--- config.mk ---
export PLATFORM = ihp-sg13g2
export DESIGN_NAME = mem_port_arbiter
export DESIGN_NICKNAME = d
export VERILOG_FILES = /design/src/rtl/mem_port_arbiter.sv
export SDC_FILE = /design/constraint.sdc
export NUM_CORES = 1
export LEC_CHECK = 0
export BUFFER_PORTS_ARGS = -buffer_cell sg13g2_buf_4
export CAP_MARGIN = 25
export CORE_MARGIN = 22
export CORE_UTILIZATION = 30
export DETAILED_ROUTE_END_ITERATION = 7
export PLACE_DENSITY = 0.65
export REMOVE_ABC_BUFFERS = 1
export SYNTH_ARGS = -nofsm -noshare
export SYNTH_HDL_FRONTEND = slang
export SYNTH_SLANG_ARGS = --single-unit
--- constraint.sdc ---
create_clock -name clk -period 1 [get_ports clk]
set_clock_uncertainty 0.15 [all_clocks]
set_input_delay 0.2 -clock clk [delete_from_list [all_inputs] [get_ports clk]]
set_output_delay 0.2 -clock clk [all_outputs]
set_load 0.1 [all_outputs]
--- src/rtl/mem_port_arbiter.sv ---
// Round-robin arbiter sharing one grant-less MMU port between instruction fetch and data.
// Optional watchdog on stalled MMU transactions: define MEM_ARB_TIMEOUT_EN.
module mem_port_arbiter #(
    parameter int ADDR_W         = 32,
    parameter int DATA_W         = 32,
    parameter int TIMEOUT_CYCLES = 1024
) (
    input  logic                clk,
    input  logic                rst,
    input  logic                instr_req_i,
    input  logic [ADDR_W-1:0]   instr_addr_i,
    output logic                instr_gnt_o,
    output logic                instr_rvalid_o,
    output logic [DATA_W-1:0]   instr_rdata_o,
    output logic                instr_err_o,
    input  logic                data_req_i,
    input  logic [ADDR_W-1:0]   data_addr_i,
    input  logic                data_we_i,
    input  logic [DATA_W/8-1:0] data_be_i,
    input  logic [DATA_W-1:0]   data_wdata_i,
    output logic                data_gnt_o,
    output logic                data_rvalid_o,
    output logic [DATA_W-1:0]   data_rdata_o,
    output logic                data_err_o,
    output logic                mem_req_o,
    output logic [ADDR_W-1:0]   mem_addr_o,
    output logic                mem_we_o,
    output logic [DATA_W/8-1:0] mem_be_o,
    output logic [DATA_W-1:0]   mem_wdata_o,
    input  logic                mem_rvalid_i,
    input  logic                mem_err_i,
    input  logic [DATA_W-1:0]   mem_rdata_i,
    output logic                busy_o
);

    typedef enum logic [1:0] {IDLE, ISSUE, RESP} state_t;

    state_t              r_state;
    state_t              w_nextState;
    logic                r_ownerInstr;
    logic                r_lastInstr;
    logic [ADDR_W-1:0]   r_memAddr;
    logic                r_memWe;
    logic [DATA_W/8-1:0] r_memBe;
    logic [DATA_W-1:0]   r_memWdata;
    logic [DATA_W-1:0]   r_instrRdata;
    logic                r_instrErr;
    logic [DATA_W-1:0]   r_dataRdata;
    logic                r_dataErr;
    logic                w_pickInstr;
    logic                w_pickData;
    logic                w_grant;
    logic                w_respTake;
    logic                w_timeout;

    // On a tie the requester that did not win last time takes the port.
    assign w_pickInstr = instr_req_i && (!data_req_i || !r_lastInstr);
    assign w_pickData  = data_req_i && !w_pickInstr;
    assign w_grant     = (r_state == IDLE) && (w_pickInstr || w_pickData);
    assign w_respTake  = (r_state == ISSUE) && (mem_rvalid_i || w_timeout);

`ifdef MEM_ARB_TIMEOUT_EN
    logic [31:0] r_timeoutCnt;

    assign w_timeout = (r_state == ISSUE) && !mem_rvalid_i &&
                       (r_timeoutCnt == 32'(TIMEOUT_CYCLES - 1));

    always_ff @(posedge clk or negedge rst) begin
        if (!rst) begin
            r_timeoutCnt <= '0;
        end else if (w_grant) begin
            r_timeoutCnt <= '0;
        end else if (r_state == ISSUE) begin
            r_timeoutCnt <= r_timeoutCnt + 32'd1;
        end
    end
`else
    assign w_timeout = 1'b0;
`endif

    always_ff @(posedge clk or negedge rst) begin
        if (!rst) begin
            r_state <= IDLE;
        end else begin
            r_state <= w_nextState;
        end
    end

    always_comb begin
        w_nextState = r_state;
        case (r_state)
            IDLE:    if (w_grant) w_nextState = ISSUE;
            ISSUE:   if (w_respTake) w_nextState = RESP;
            RESP:    w_nextState = IDLE;
            default: w_nextState = IDLE;
        endcase
    end

    // Request fields are captured at grant so the MMU sees a stable request until it responds.
    always_ff @(posedge clk or negedge rst) begin
        if (!rst) begin
            r_ownerInstr <= 1'b0;
            r_lastInstr  <= 1'b0;
            r_memAddr    <= '0;
            r_memWe      <= 1'b0;
            r_memBe      <= '0;
            r_memWdata   <= '0;
            r_instrRdata <= '0;
            r_instrErr   <= 1'b0;
            r_dataRdata  <= '0;
            r_dataErr    <= 1'b0;
        end else begin
            if (w_grant) begin
                r_ownerInstr <= w_pickInstr;
                r_lastInstr  <= w_pickInstr;
                if (w_pickInstr) begin
                    r_memAddr  <= instr_addr_i;
                    r_memWe    <= 1'b0;
                    r_memBe    <= '1;
                    r_memWdata <= '0;
                end else begin
                    r_memAddr  <= data_addr_i;
                    r_memWe    <= data_we_i;
                    r_memBe    <= data_be_i;
                    r_memWdata <= data_wdata_i;
                end
            end
            if (w_respTake) begin
                if (r_ownerInstr) begin
                    r_instrRdata <= w_timeout ? '0 : mem_rdata_i;
                    r_instrErr   <= w_timeout ? 1'b1 : mem_err_i;
                end else begin
                    r_dataRdata <= w_timeout ? '0 : mem_rdata_i;
                    r_dataErr   <= w_timeout ? 1'b1 : mem_err_i;
                end
            end
        end
    end

    assign instr_gnt_o    = (r_state == IDLE) && w_pickInstr;
    assign data_gnt_o     = (r_state == IDLE) && w_pickData;
    assign instr_rvalid_o = (r_state == RESP) && r_ownerInstr;
    assign data_rvalid_o  = (r_state == RESP) && !r_ownerInstr;
    assign instr_rdata_o  = r_instrRdata;
    assign instr_err_o    = r_instrErr;
    assign data_rdata_o   = r_dataRdata;
    assign data_err_o     = r_dataErr;
    assign mem_req_o      = (r_state == ISSUE);
    assign mem_addr_o     = r_memAddr;
    assign mem_we_o       = r_memWe;
    assign mem_be_o       = r_memBe;
    assign mem_wdata_o    = r_memWdata;
    assign busy_o         = (r_state != IDLE);

endmodule
======== After elaboration in Yosys (flattened, before gate mapping) ========
Index checks and enable logic that the tools add are counted.
storage, ports and cells
  output and inout port bits .............. 141
  register bits ........................... 138
  input port bits ......................... 139
cells by class
  multiplexer cells ....................... 7
  bitwise logic cells ..................... 1
  reductions and logical operators ........ 18
  equal/unequal tests ..................... 4
operator list
  operator                                                          number
  32-bit 2-to-1 mux                                                 2
  1-bit logical AND                                                 8
  2-bit AND reduction                                               3
  2-bit 2-to-1 mux                                                  2
  4-bit 2-to-1 mux                                                  1
  2-bit one-hot mux with 2 select lines                             1
  1-bit logical NOT                                                 3
  2-bit by 1-bit == test with 1-bit output (second input constant)  1
  2-bit == test (second input constant)                             1
  2-bit logical NOT                                                 1
  1-bit logical OR                                                  2
  2-bit by 1-bit != test with 1-bit output (second input constant)  1
  2-bit != test (second input constant)                             1
  2-bit nonzero test                                                1
  1-bit 2-to-1 mux                                                  1
  1-bit NOT                                                         1

======== Longest topological paths before layout ========
Gate-level depths: netlist of the first run.
  depth in word-level cells ............... 9
  mapped depth ............................ 6

======== Worst setup path after synthesis of the first run ========
No wires, ideal clock.
  path type ............................... register to output
  start point ............................. register r_state[0]
  end point ............................... output instr_gnt_o
  slack ................................... -0.916 ns
  arrival ................................. 1.566 ns
  stages on the path, launching flop included .. 5
  required time ........................... 0.650 ns
  cells stage by stage .................... dfrbpq_1 > nor2_2 > inv_2 > buf_2 > nor3_1
on the way
  longest elaborated chain between the ends .. 2
ends and longest elaborated chain
  element                   line  source
  start: declaration        38    state_t r_state;
  start signal: assignment  85    r_state <= w_nextState;
  2-bit logical NOT         140   assign instr_gnt_o = (r_state == IDLE) && w_pickInstr;
  1-bit logical AND         140
  end: declaration          12    output logic instr_gnt_o,
Every way passes these cells.

======== Worst setup path after layout of the first run ========
  start point ............................. register r_state[0]
  end point ............................... output data_gnt_o
on the way
  longest elaborated chain between the ends .. 2
ends and longest elaborated chain
  element            line  source
  2-bit logical NOT  141   assign data_gnt_o = (r_state == IDLE) && w_pickData;
  1-bit logical AND  141
  end: declaration   21    output logic data_gnt_o,
Every way passes these cells.

==> flow_summary.yaml, run 1 <==
yosys:
  synth-seq-cells: 138
  syn-mean-instance-area_um2: 20.7
  synth.yosys.warnings: 1
  synth_top_area_share_pct: 59.0
  synth_comb_area_leader: "compound AO/OA/AOI/OAI gates"
  synth_cell_types: 26
  synth_top_area_cell: "dfrbpq_1"
  synthMuxAreaShare_pct: 10.5
  ys.flop_type: "dfrbpq_1"
  syn_area_um2: 11500
  syn_inst: 554
  synth_most_common_cell: "dfrbpq_1"
  synth_compound_area_share_pct: 12.7
  synth_xor_area_share_pct: 0
  seq_area_frac_synth_pct: 59.0
  synthTopCellsByArea: "dfrbpq_1, mux2_1, o21ai_1"
  ys_top_cells_by_count: "dfrbpq_1, inv_1, o21ai_1"
  synthSimpleGateAreaFrac_pct: 7.55
worst_setup_path:
  end_kind: "output pin"
  startpoint: "r_state[0]"
  cp-start-kind: "flop"
  r2r_end: "instr_rdata_o[23]"
  regToRegStartpoint: "r_state[0]"
  crit_fanout: 3
  reg2regPathDepth: 6
  rrSetupSlack_ns: -0.22
  crit_slowest_cell: "and3_2"
  worstSetupPathType: "reg -> out"
  path_cells: "nor2_2, and3_2, buf_16"
  cpPeakStageDelay_ns: 0.20
  cp.required_ns: 0.65
  crit_arrival_ns: 0.97
  cp-endpoint: "data_gnt_o"
timing:
  hold_viol: 0
  fmax_mhz: 757
  finalSetupViolCount: 277
  drv_fanout: 1
  worst_slack_ns: -0.321
  period_needed_ns: 1.32
  finalCritPeriodShare_pct: 132
  whs_ns: 0.0142
  max_slew_margin_pct: 90.1
  drv_slew: 0
  tightest_slew_ns: 0.249
  finalSetupTns_ns: -26.30
  rsz0062_at_grt: "yes"
global_route:
  antenna_found_initial: 0
  gr-total-overflow: 0
  grt_pass1_wl_um: 64200
  grt_pass1_vias: 7383
  grt_max_degree: 17
  track_usage_pct: 10.2
routing:
  vias_per_cell: 5.84
  vias: 7224
  firstDrtPassIters: 5
  drtIter0Drc: 544
  postRouteAntennaNets: 0
  wire_per_inst_um: 37.8
  drc: 0
  routed_wirelength_um: 46700
min_path:
  hp-class: "in -> reg"
  min_from: "instr_addr_i[5]"
placement:
  dpl.cell_count: 920
  gp_congestion: 0.611
  hpwl_um: 27300
  port_buffers: 279
  dp_slack_ns: -0.208
power:
  power.leakage_nw: 1170
  p_per_area_nw_per_um2: 1920
  ir_drop_uv: 32600
  p_total_mw: 49.0
die:
  core_area_um2: 37700
  die_area_um2: 57400
  tap_cells: 0
  rows: 51
  die_h_um: 239
  start_util_pct: 30.4
  die_w_um: 239
  ioPinCount: 280
finish:
  n_antenna_cell: 0
  syn_to_final_growth_pct: 123
  drive_above_1_share_pct: 47.6
  nets: 1369
  final_cells: 1238
run_status:
  violations: "max-fanout violations, negative setup slack"
  status: "complete, but fails checks"
clock_tree:
  clock_path_buffers: 3
  h-tree-depth: 5
  cts_inserted_buffers: 49
  clkLatencyLatePin_ns: 0.36
  clockRootBuffer: "buf_8"
  cts_tree: "built"
  clock-sinks: 138
  clk_pin_slew_ns: 0.03
job:
  cap_violations: 0
==> power by group <==
part           internal, mW  switching, mW
Combinational          13.9           14.1
Clock                  4.77           2.23
Sequential             11.8           2.26
==> kinds of logic after synthesis <==
group	Yosys count
muxes	66
AOI/OAI and AO/OA	134
and+or+nand+nor	87
buffers and inverters	129
DFF	138
==> cells in the final DEF, fill, tap and decap left out, types with 35 or more instances in the layout <==
master	instances
buf_16	138
dfrbpq_2	137
inv_1	82
a22oi_1	36
buf_8	105
buf_4	156
and2_1	35
o21ai_1	66
dlygate4sd3_1	118
mux2_1	59
buf_1	180
==> what timing repair did <==
item                                   4_1_cts  5_1_grt
endpoints found under the hold margin      137        0
hold buffers                               118        0
pin swaps                                   38       10
setup endpoints to repair                  276      277
resized for setup                          423       44
setup buffers                               91       52
cloned                                       0        0
==> flip-flops by register name, indices dropped and copies added, names as in the netlist <==
signal / flops
data_err_o: 1
mem_be_o: 4
instr_err_o: 1
mem_wdata_o: 32
data_rdata_o: 32
r_state: 2
mem_addr_o: 32
r_lastInstr: 1
mem_we_o: 1
instr_rdata_o: 32
==> layout make-up <==
class                      instances  area [µm²]
timing repair buffer             678       13000
fill                            1493       12100
sequential                       138        7010
multi-input combinational        287        3570
clock buffer                      49        1500
inverter                          76         425
clock inverter                    10        54.4
==> routing by layer <==
metal   vias up  routed length, µm  track usage [%]
Metal4        5               2160            0.471
Metal2     3492              26600             27.6
Metal3      288              18000             14.3
Metal1     3439                  -                -
Metal5        -                 14                0
==> worst max-delay path, delay by kind of cell (launching register included) <==
family	cells	cell delay [ns]
buffers and inverters	1	0.11
DFF	1	0.19
and+or+nand+nor	2	0.30
==> per-stage QoR <==
stage / instance area, µm² / util, %
finish: 25600 / 67.9
global route: 25600 / 67.9
CTS: 24700 / 65.5
detailed placement: 16500 / 43.7
global placement: 16500 / 43.7
floorplan: 10700 / -
==> worst min path at each step <==
stage                               end  slack, ns  cells past startpoint
after global placement      mem_be_o[3]       0.13                      2
after CTS                 mem_addr_o[5]      0.002                      4
final                     mem_addr_o[5]       0.01                      4
after detailed placement    mem_be_o[1]       0.14                      2
after floorplan              r_state[0]       0.13                      1
after global routing      mem_addr_o[5]      0.001                      4
(Power assumes the default switching activity.)
==> run 2: changes to the inputs <==
--- a/config.mk
+++ b/config.mk
@@ -8,9 +8,10 @@
 export BUFFER_PORTS_ARGS = -buffer_cell sg13g2_buf_4
 export CAP_MARGIN = 25
 export CORE_MARGIN = 22
-export CORE_UTILIZATION = 30
+export CORE_UTILIZATION = 35
+export CTS_CLUSTER_DIAMETER = 120
 export DETAILED_ROUTE_END_ITERATION = 7
-export PLACE_DENSITY = 0.65
+export PLACE_DENSITY = 0.72
 export REMOVE_ABC_BUFFERS = 1
 export SYNTH_ARGS = -nofsm -noshare
 export SYNTH_HDL_FRONTEND = slang
==> run 2 against run 1 <==
  * The flow still finishes with violations (max-fanout violations, negative setup slack)
  * Via count increased by 2.8%
  * Fmax decreased by 5.1%
  * Clock-buffer cell count unchanged
  * Routed wire length increased by 4.0%
  * Non-clock buffer count increased by 25
  * Highest routed layer is now Metal4
  * Critical endpoint unchanged
==> flow_summary.yaml, run 2 (same netlist as run 1, synthesis figures left out) <==
run_status:
  status: "complete, but fails checks"
  violations: "max-fanout violations, negative setup slack"
power:
  switchingPower_mw: 19.0
  switching_share_pct: 38.0
  p_per_area_nw_per_um2: 1910
  intPower_mw: 30.9
  power.leakage_nw: 820
  combPwrFrac_pct: 57.8
  p_total_mw: 49.9
  ir_drop_uv: 28200
  pwr-share-clk_pct: 13.9
  p_seq_share_pct: 28.2
finish:
  final_cell_mix: "buf_1, buf_4, buf_16"
  drive_above_1_share_pct: 48.5
  stdcell_area_um2: 26200
  syn_to_final_growth_pct: 128
  final_cells: 1263
  nets: 1394
  n_antenna_cell: 0
  final_common_cell: "buf_1"
clock_tree:
  clk_pin_slew_ns: 0.03
  clkLatencyLatePin_ns: 0.36
  cts_tree: "built"
  clockRootBuffer: "buf_8"
  clock_path_buffers: 3
  cts_inserted_buffers: 49
  clock-sinks: 138
  h-tree-depth: 5
timing:
  drv_slew: 0
  fmax_mhz: 718
  hold_viol: 0
  period_needed_ns: 1.39
  rsz0062_at_grt: "yes"
  drv_fanout: 1
  finalCritPeriodShare_pct: 139
  finalSetupViolCount: 277
  tightest_slew_ns: 0.268
  worst_slack_ns: -0.392
  whs_ns: 0.0177
  max_slew_margin_pct: 89.3
global_route:
  gr-total-overflow: 0
  antenna_found_initial: 0
  grt_pass1_vias: 7479
  busiest_layer: "Metal2"
  use_metal3_pct: 16.7
  grt_max_degree: 17
  track_usage_pct: 11.6
  grt_pass1_wl_um: 64200
  metal4_usage_pct: 0.772
  grtUsagemetal2_pct: 30.4
routing:
  postRouteAntennaNets: 0
  routed_wirelength_um: 48600
  vias_per_cell: 5.88
  firstDrtPassIters: 5
  drtIter0Drc: 509
  drc: 0
  wire_per_inst_um: 38.5
  vias: 7428
die:
  tap_cells: 0
  start_util_pct: 35.8
  die_w_um: 225
  die_h_um: 225
  core_area_um2: 32100
  ioPinCount: 280
  die_area_um2: 50600
  rows: 47
worst_setup_path:
  path_cells: "nor2_2, buf_2, and3_2, buf_16"
  cpPeakStageDelay_ns: 0.18
  crit_arrival_ns: 1.04
  worstSetupPathType: "reg -> out"
  cp-start-kind: "flop"
  crit_fanout: 3
  crit_slowest_cell: "dfrbpq_2"
  cp.required_ns: 0.65
  end_kind: "output pin"
placement:
  gp_congestion: 0.613
  dpl_cell_area_um2: 17000
  dp_slack_ns: -0.289
  dpl.cell_count: 931
  hpwl_um: 26500
  port_buffers: 279
min_path:
  hp-class: "in -> async"
job:
  cap_violations: 0
-- run 2: changes by cell type in the layout (fill, tap and decap cells not counted), moves of 2 or more --
cell and delta:
buf_1 +8, buf_16 +2, buf_2 -10, buf_4 +10
buf_8 +23, dlygate4sd3_1 -8
-- run 2: metrics by stage --
step,util (%),TNS (ns)
2_1_floorplan,-,-103.24
3_3_place_gp,52.9,-12.28
3_5_place_dp,52.9,-16.84
4_1_cts,77.2,-31.40
5_1_grt,81.7,-46.53
6_report,81.7,-35.27
-- run 2: per-layer routing --
metal,wire length [µm],up-vias
Metal2,27100,3654
Metal3,19300,271
Metal4,2190,0
Metal5,0,-
Metal1,-,3503
-- run 2: what timing repair did --
| action | in CTS | in global routing |
|---|---|---|
| hold buffers | 110 | 0 |
| endpoints found under the setup margin | 277 | 278 |
| pin swaps | 10 | 18 |
| setup buffers | 95 | 70 |
| hold endpoints to repair | 140 | 0 |
| resized for setup | 398 | 74 |
-- run 2: worst paths after layout --
| kind | start | end | slack (ns) | cells after the start |
|---|---|---|---|---|
| worst min-delay path | rst | mem_wdata_o[10] | 0.02 | 2 |
| min in group clk | instr_addr_i[28] | mem_addr_o[28] | 0.02 | 4 |
| worst min register to register | mem_wdata_o[2] | mem_wdata_o[2] | 0.16 | 2 |
| max in group asynchronous | rst | data_rdata_o[12] | 0.23 | 3 |
| worst max-delay path | r_state[1] | data_gnt_o | -0.39 | 4 |
| worst max register to register | r_state[1] | instr_rdata_o[23] | -0.35 | 8 |
-- run 2: critical path: cells and delay by family, from the launching register on --
kind | cells | cell delay (ns)
flops | 1 | 0.18
simple gates | 2 | 0.28
buf+inv | 2 | 0.22
-- run 2: layout make-up --
type / count / area [µm²]
multi-input cells: 287 / 3580
clock inverters: 10 / 54.4
inverters: 76 / 423
flip-flops and latches: 138 / 7010
clock buffers: 49 / 1500
fillers: 908 / 5880
repair buffers: 703 / 13600
-- run 2: power by group through the flow --
stage / combinational, mW / sequential [mW] / clock, mW
finish: 28.9 / 14.1 / 6.96
global route: 29.6 / 14.3 / 7.24
CTS: 25.8 / 13.7 / 6.83
detailed placement: 18.5 / 12.3 / 0
global placement: 18.3 / 12.3 / 0
floorplan: 2.98 / 21.2 / 0
==> run 3: changes to the inputs <==
--- a/config.mk
+++ b/config.mk
@@ -11,7 +11,6 @@
 export CORE_UTILIZATION = 35
 export CTS_CLUSTER_DIAMETER = 120
 export DETAILED_ROUTE_END_ITERATION = 7
-export PLACE_DENSITY = 0.72
 export REMOVE_ABC_BUFFERS = 1
 export SYNTH_ARGS = -nofsm -noshare
 export SYNTH_HDL_FRONTEND = slang
==> run 3 against run 2 <==
  * The run still ends with max-fanout violations, negative setup slack unresolved
  * Routed wire length rose by 0.60%
  * Combinational power shrank 6%
  * Register-to-register slack better by 0.03 ns
  * Die area did not move
  * Power shrank 2.9%
  * Critical path type unchanged
  * Largest cell class unchanged
  * Largest power group unchanged
==> flow_summary.yaml, run 3 (same netlist as run 1, synthesis figures left out) <==
routing:
  postRouteAntennaNets: 0
  drtIter0Drc: 668
  wire_per_inst_um: 40.1
  vias_per_cell: 6.13
  drc: 0
  vias: 7463
  wirelength_metal2_um: 25700
  top_layer: "Metal5"
  firstDrtPassIters: 5
  metal3_length_um: 20500
  dr_wl_metal4_um: 2600
  routed_wirelength_um: 48900
clock_tree:
  clockRootBuffer: "buf_8"
  cts_tree: "built"
  h-tree-depth: 5
  cts_inserted_buffers: 49
  clock_path_buffers: 3
  clock-sinks: 138
  clkLatencyLatePin_ns: 0.36
  clk_pin_slew_ns: 0.03
worst_setup_path:
  startpoint: "r_state[1]"
  regToRegStartpoint: "r_state[0]"
  end_kind: "output pin"
  worstSetupPathType: "reg -> out"
  crit_arrival_ns: 0.99
  reg2regPathDepth: 7
  cp-start-kind: "flop"
  rrSetupSlack_ns: -0.32
  r2r_end: "instr_rdata_o[20]"
  cp.required_ns: 0.65
  crit_fanout: 3
finish:
  final_common_cell: "buf_1"
  drive_above_1_share_pct: 48.1
  n_antenna_cell: 0
  nets: 1349
  final_cell_mix: "buf_1, buf_4, dfrbpq_2"
  syn_to_final_growth_pct: 119
  stdcell_area_um2: 25100
timing:
  finalCritPeriodShare_pct: 134
  period_needed_ns: 1.34
  whs_ns: 0.00766
  drv_fanout: 1
  drv_slew: 0
  finalSetupViolCount: 278
  max_slew_margin_pct: 89.7
  fmax_mhz: 748
  tightest_slew_ns: 0.258
  hold_viol: 0
  rsz0062_at_grt: "yes"
  worst_slack_ns: -0.336
placement:
  gp_congestion: 0.621
  port_buffers: 279
  hpwl_um: 26500
  dpl_cell_area_um2: 16500
power:
  switching_share_pct: 38.8
  combPwrFrac_pct: 56.3
  ir_drop_uv: 28800
  power.leakage_nw: 864
  p_per_area_nw_per_um2: 1930
  p_seq_share_pct: 29.1
  p_total_mw: 48.4
  intPower_mw: 29.6
  pwr-share-clk_pct: 14.6
  switchingPower_mw: 18.8
min_path:
  min_from: "instr_addr_i[7]"
  hp-class: "in -> reg"
  hold_end: "mem_addr_o[7]"
  min_delay_path_depth: 4
global_route:
  grt_max_degree: 17
  gr-total-overflow: 0
  grt_pass1_wl_um: 64800
  track_usage_pct: 11.7
  grt_pass1_vias: 7502
  antenna_found_initial: 0
die:
  start_util_pct: 35.8
  tap_cells: 0
  core_area_um2: 32100
  ioPinCount: 280
  die_h_um: 225
  rows: 47
  die_area_um2: 50600
  die_w_um: 225
run_status:
  status: "complete, but fails checks"
  violations: "max-fanout violations, negative setup slack"
job:
  cap_violations: 0
==> run 3: cell count changes in the layout (fill, tap and decap cells not counted), moves of 2 or more <==
cell,previous run,this run
buf_8,128,109
buf_2,20,25
and2_2,2,4
buf_1,188,170
nor4_1,0,2
nor4_2,2,0
buf_16,140,129
and2_1,35,33
==> run 3: worst max path at each step <==
stage | to | slack, ns | depth (start not counted)
2_1_floorplan | instr_gnt_o | -1.53 | 3
3_3_place_gp | mem_wdata_o[15] | -0.14 | 5
3_5_place_dp | mem_wdata_o[15] | -0.15 | 5
4_1_cts | data_gnt_o | -0.35 | 3
5_1_grt | data_gnt_o | -0.39 | 3
6_report | data_gnt_o | -0.34 | 3
==> run 3: through the flow <==
step / cells / setup TNS, ns / util, % / worst slack [ns]
6_report: 1218 / -33.28 / 78.3 / -0.336
3_5_place_dp: 917 / -15.55 / 51.4 / -0.151
2_1_floorplan: 501 / -103.24 / - / -1.53
4_1_cts: 1178 / -28.99 / 75.8 / -0.353
5_1_grt: 1218 / -43.40 / 78.3 / -0.389
3_3_place_gp: 916 / -13.56 / 51.4 / -0.138
==> run 3: cell type report <==
class | count | area, µm²
clock inverter | 10 | 54.4
clock buffer | 49 | 1500
fill | 959 | 6970
multi-input combinational | 287 | 3550
timing repair buffer | 658 | 12600
sequential | 138 | 7010
inverter | 76 | 423
==> run 3: power groups by stage <==
stage	clock (mW)	sequential (mW)	combinational, mW
detailed placement	0	12.3	18.1
floorplan	0	21.2	2.98
CTS	6.89	13.7	25.4
global route	7.37	14.2	28.0
finish	7.07	14.1	27.3
global placement	0	12.3	18.0
==> run 3: per-layer routing <==
| metal | GRT usage (%) | up-vias |
|---|---|---|
| Metal5 | 0 | - |
| Metal2 | 29.7 | 3749 |
| Metal4 | 0.633 | 4 |
| Metal1 | - | 3390 |
| Metal3 | 17.7 | 320 |
==> run 3: what timing repair did <==
action	CTS	global route
setup buffers	93	42
gates cloned	0	0
setup endpoints to repair	278	279
hold endpoints to repair	137	0
pin swaps	9	8
resized for setup	403	36
hold buffers	109	0
==> run 3: worst max-delay path, stage by stage (launching register included) <==
cell,delay (ns)
dfrbpq_2,0.19
nor2_2,0.10
and3_2,0.22
buf_16,0.11
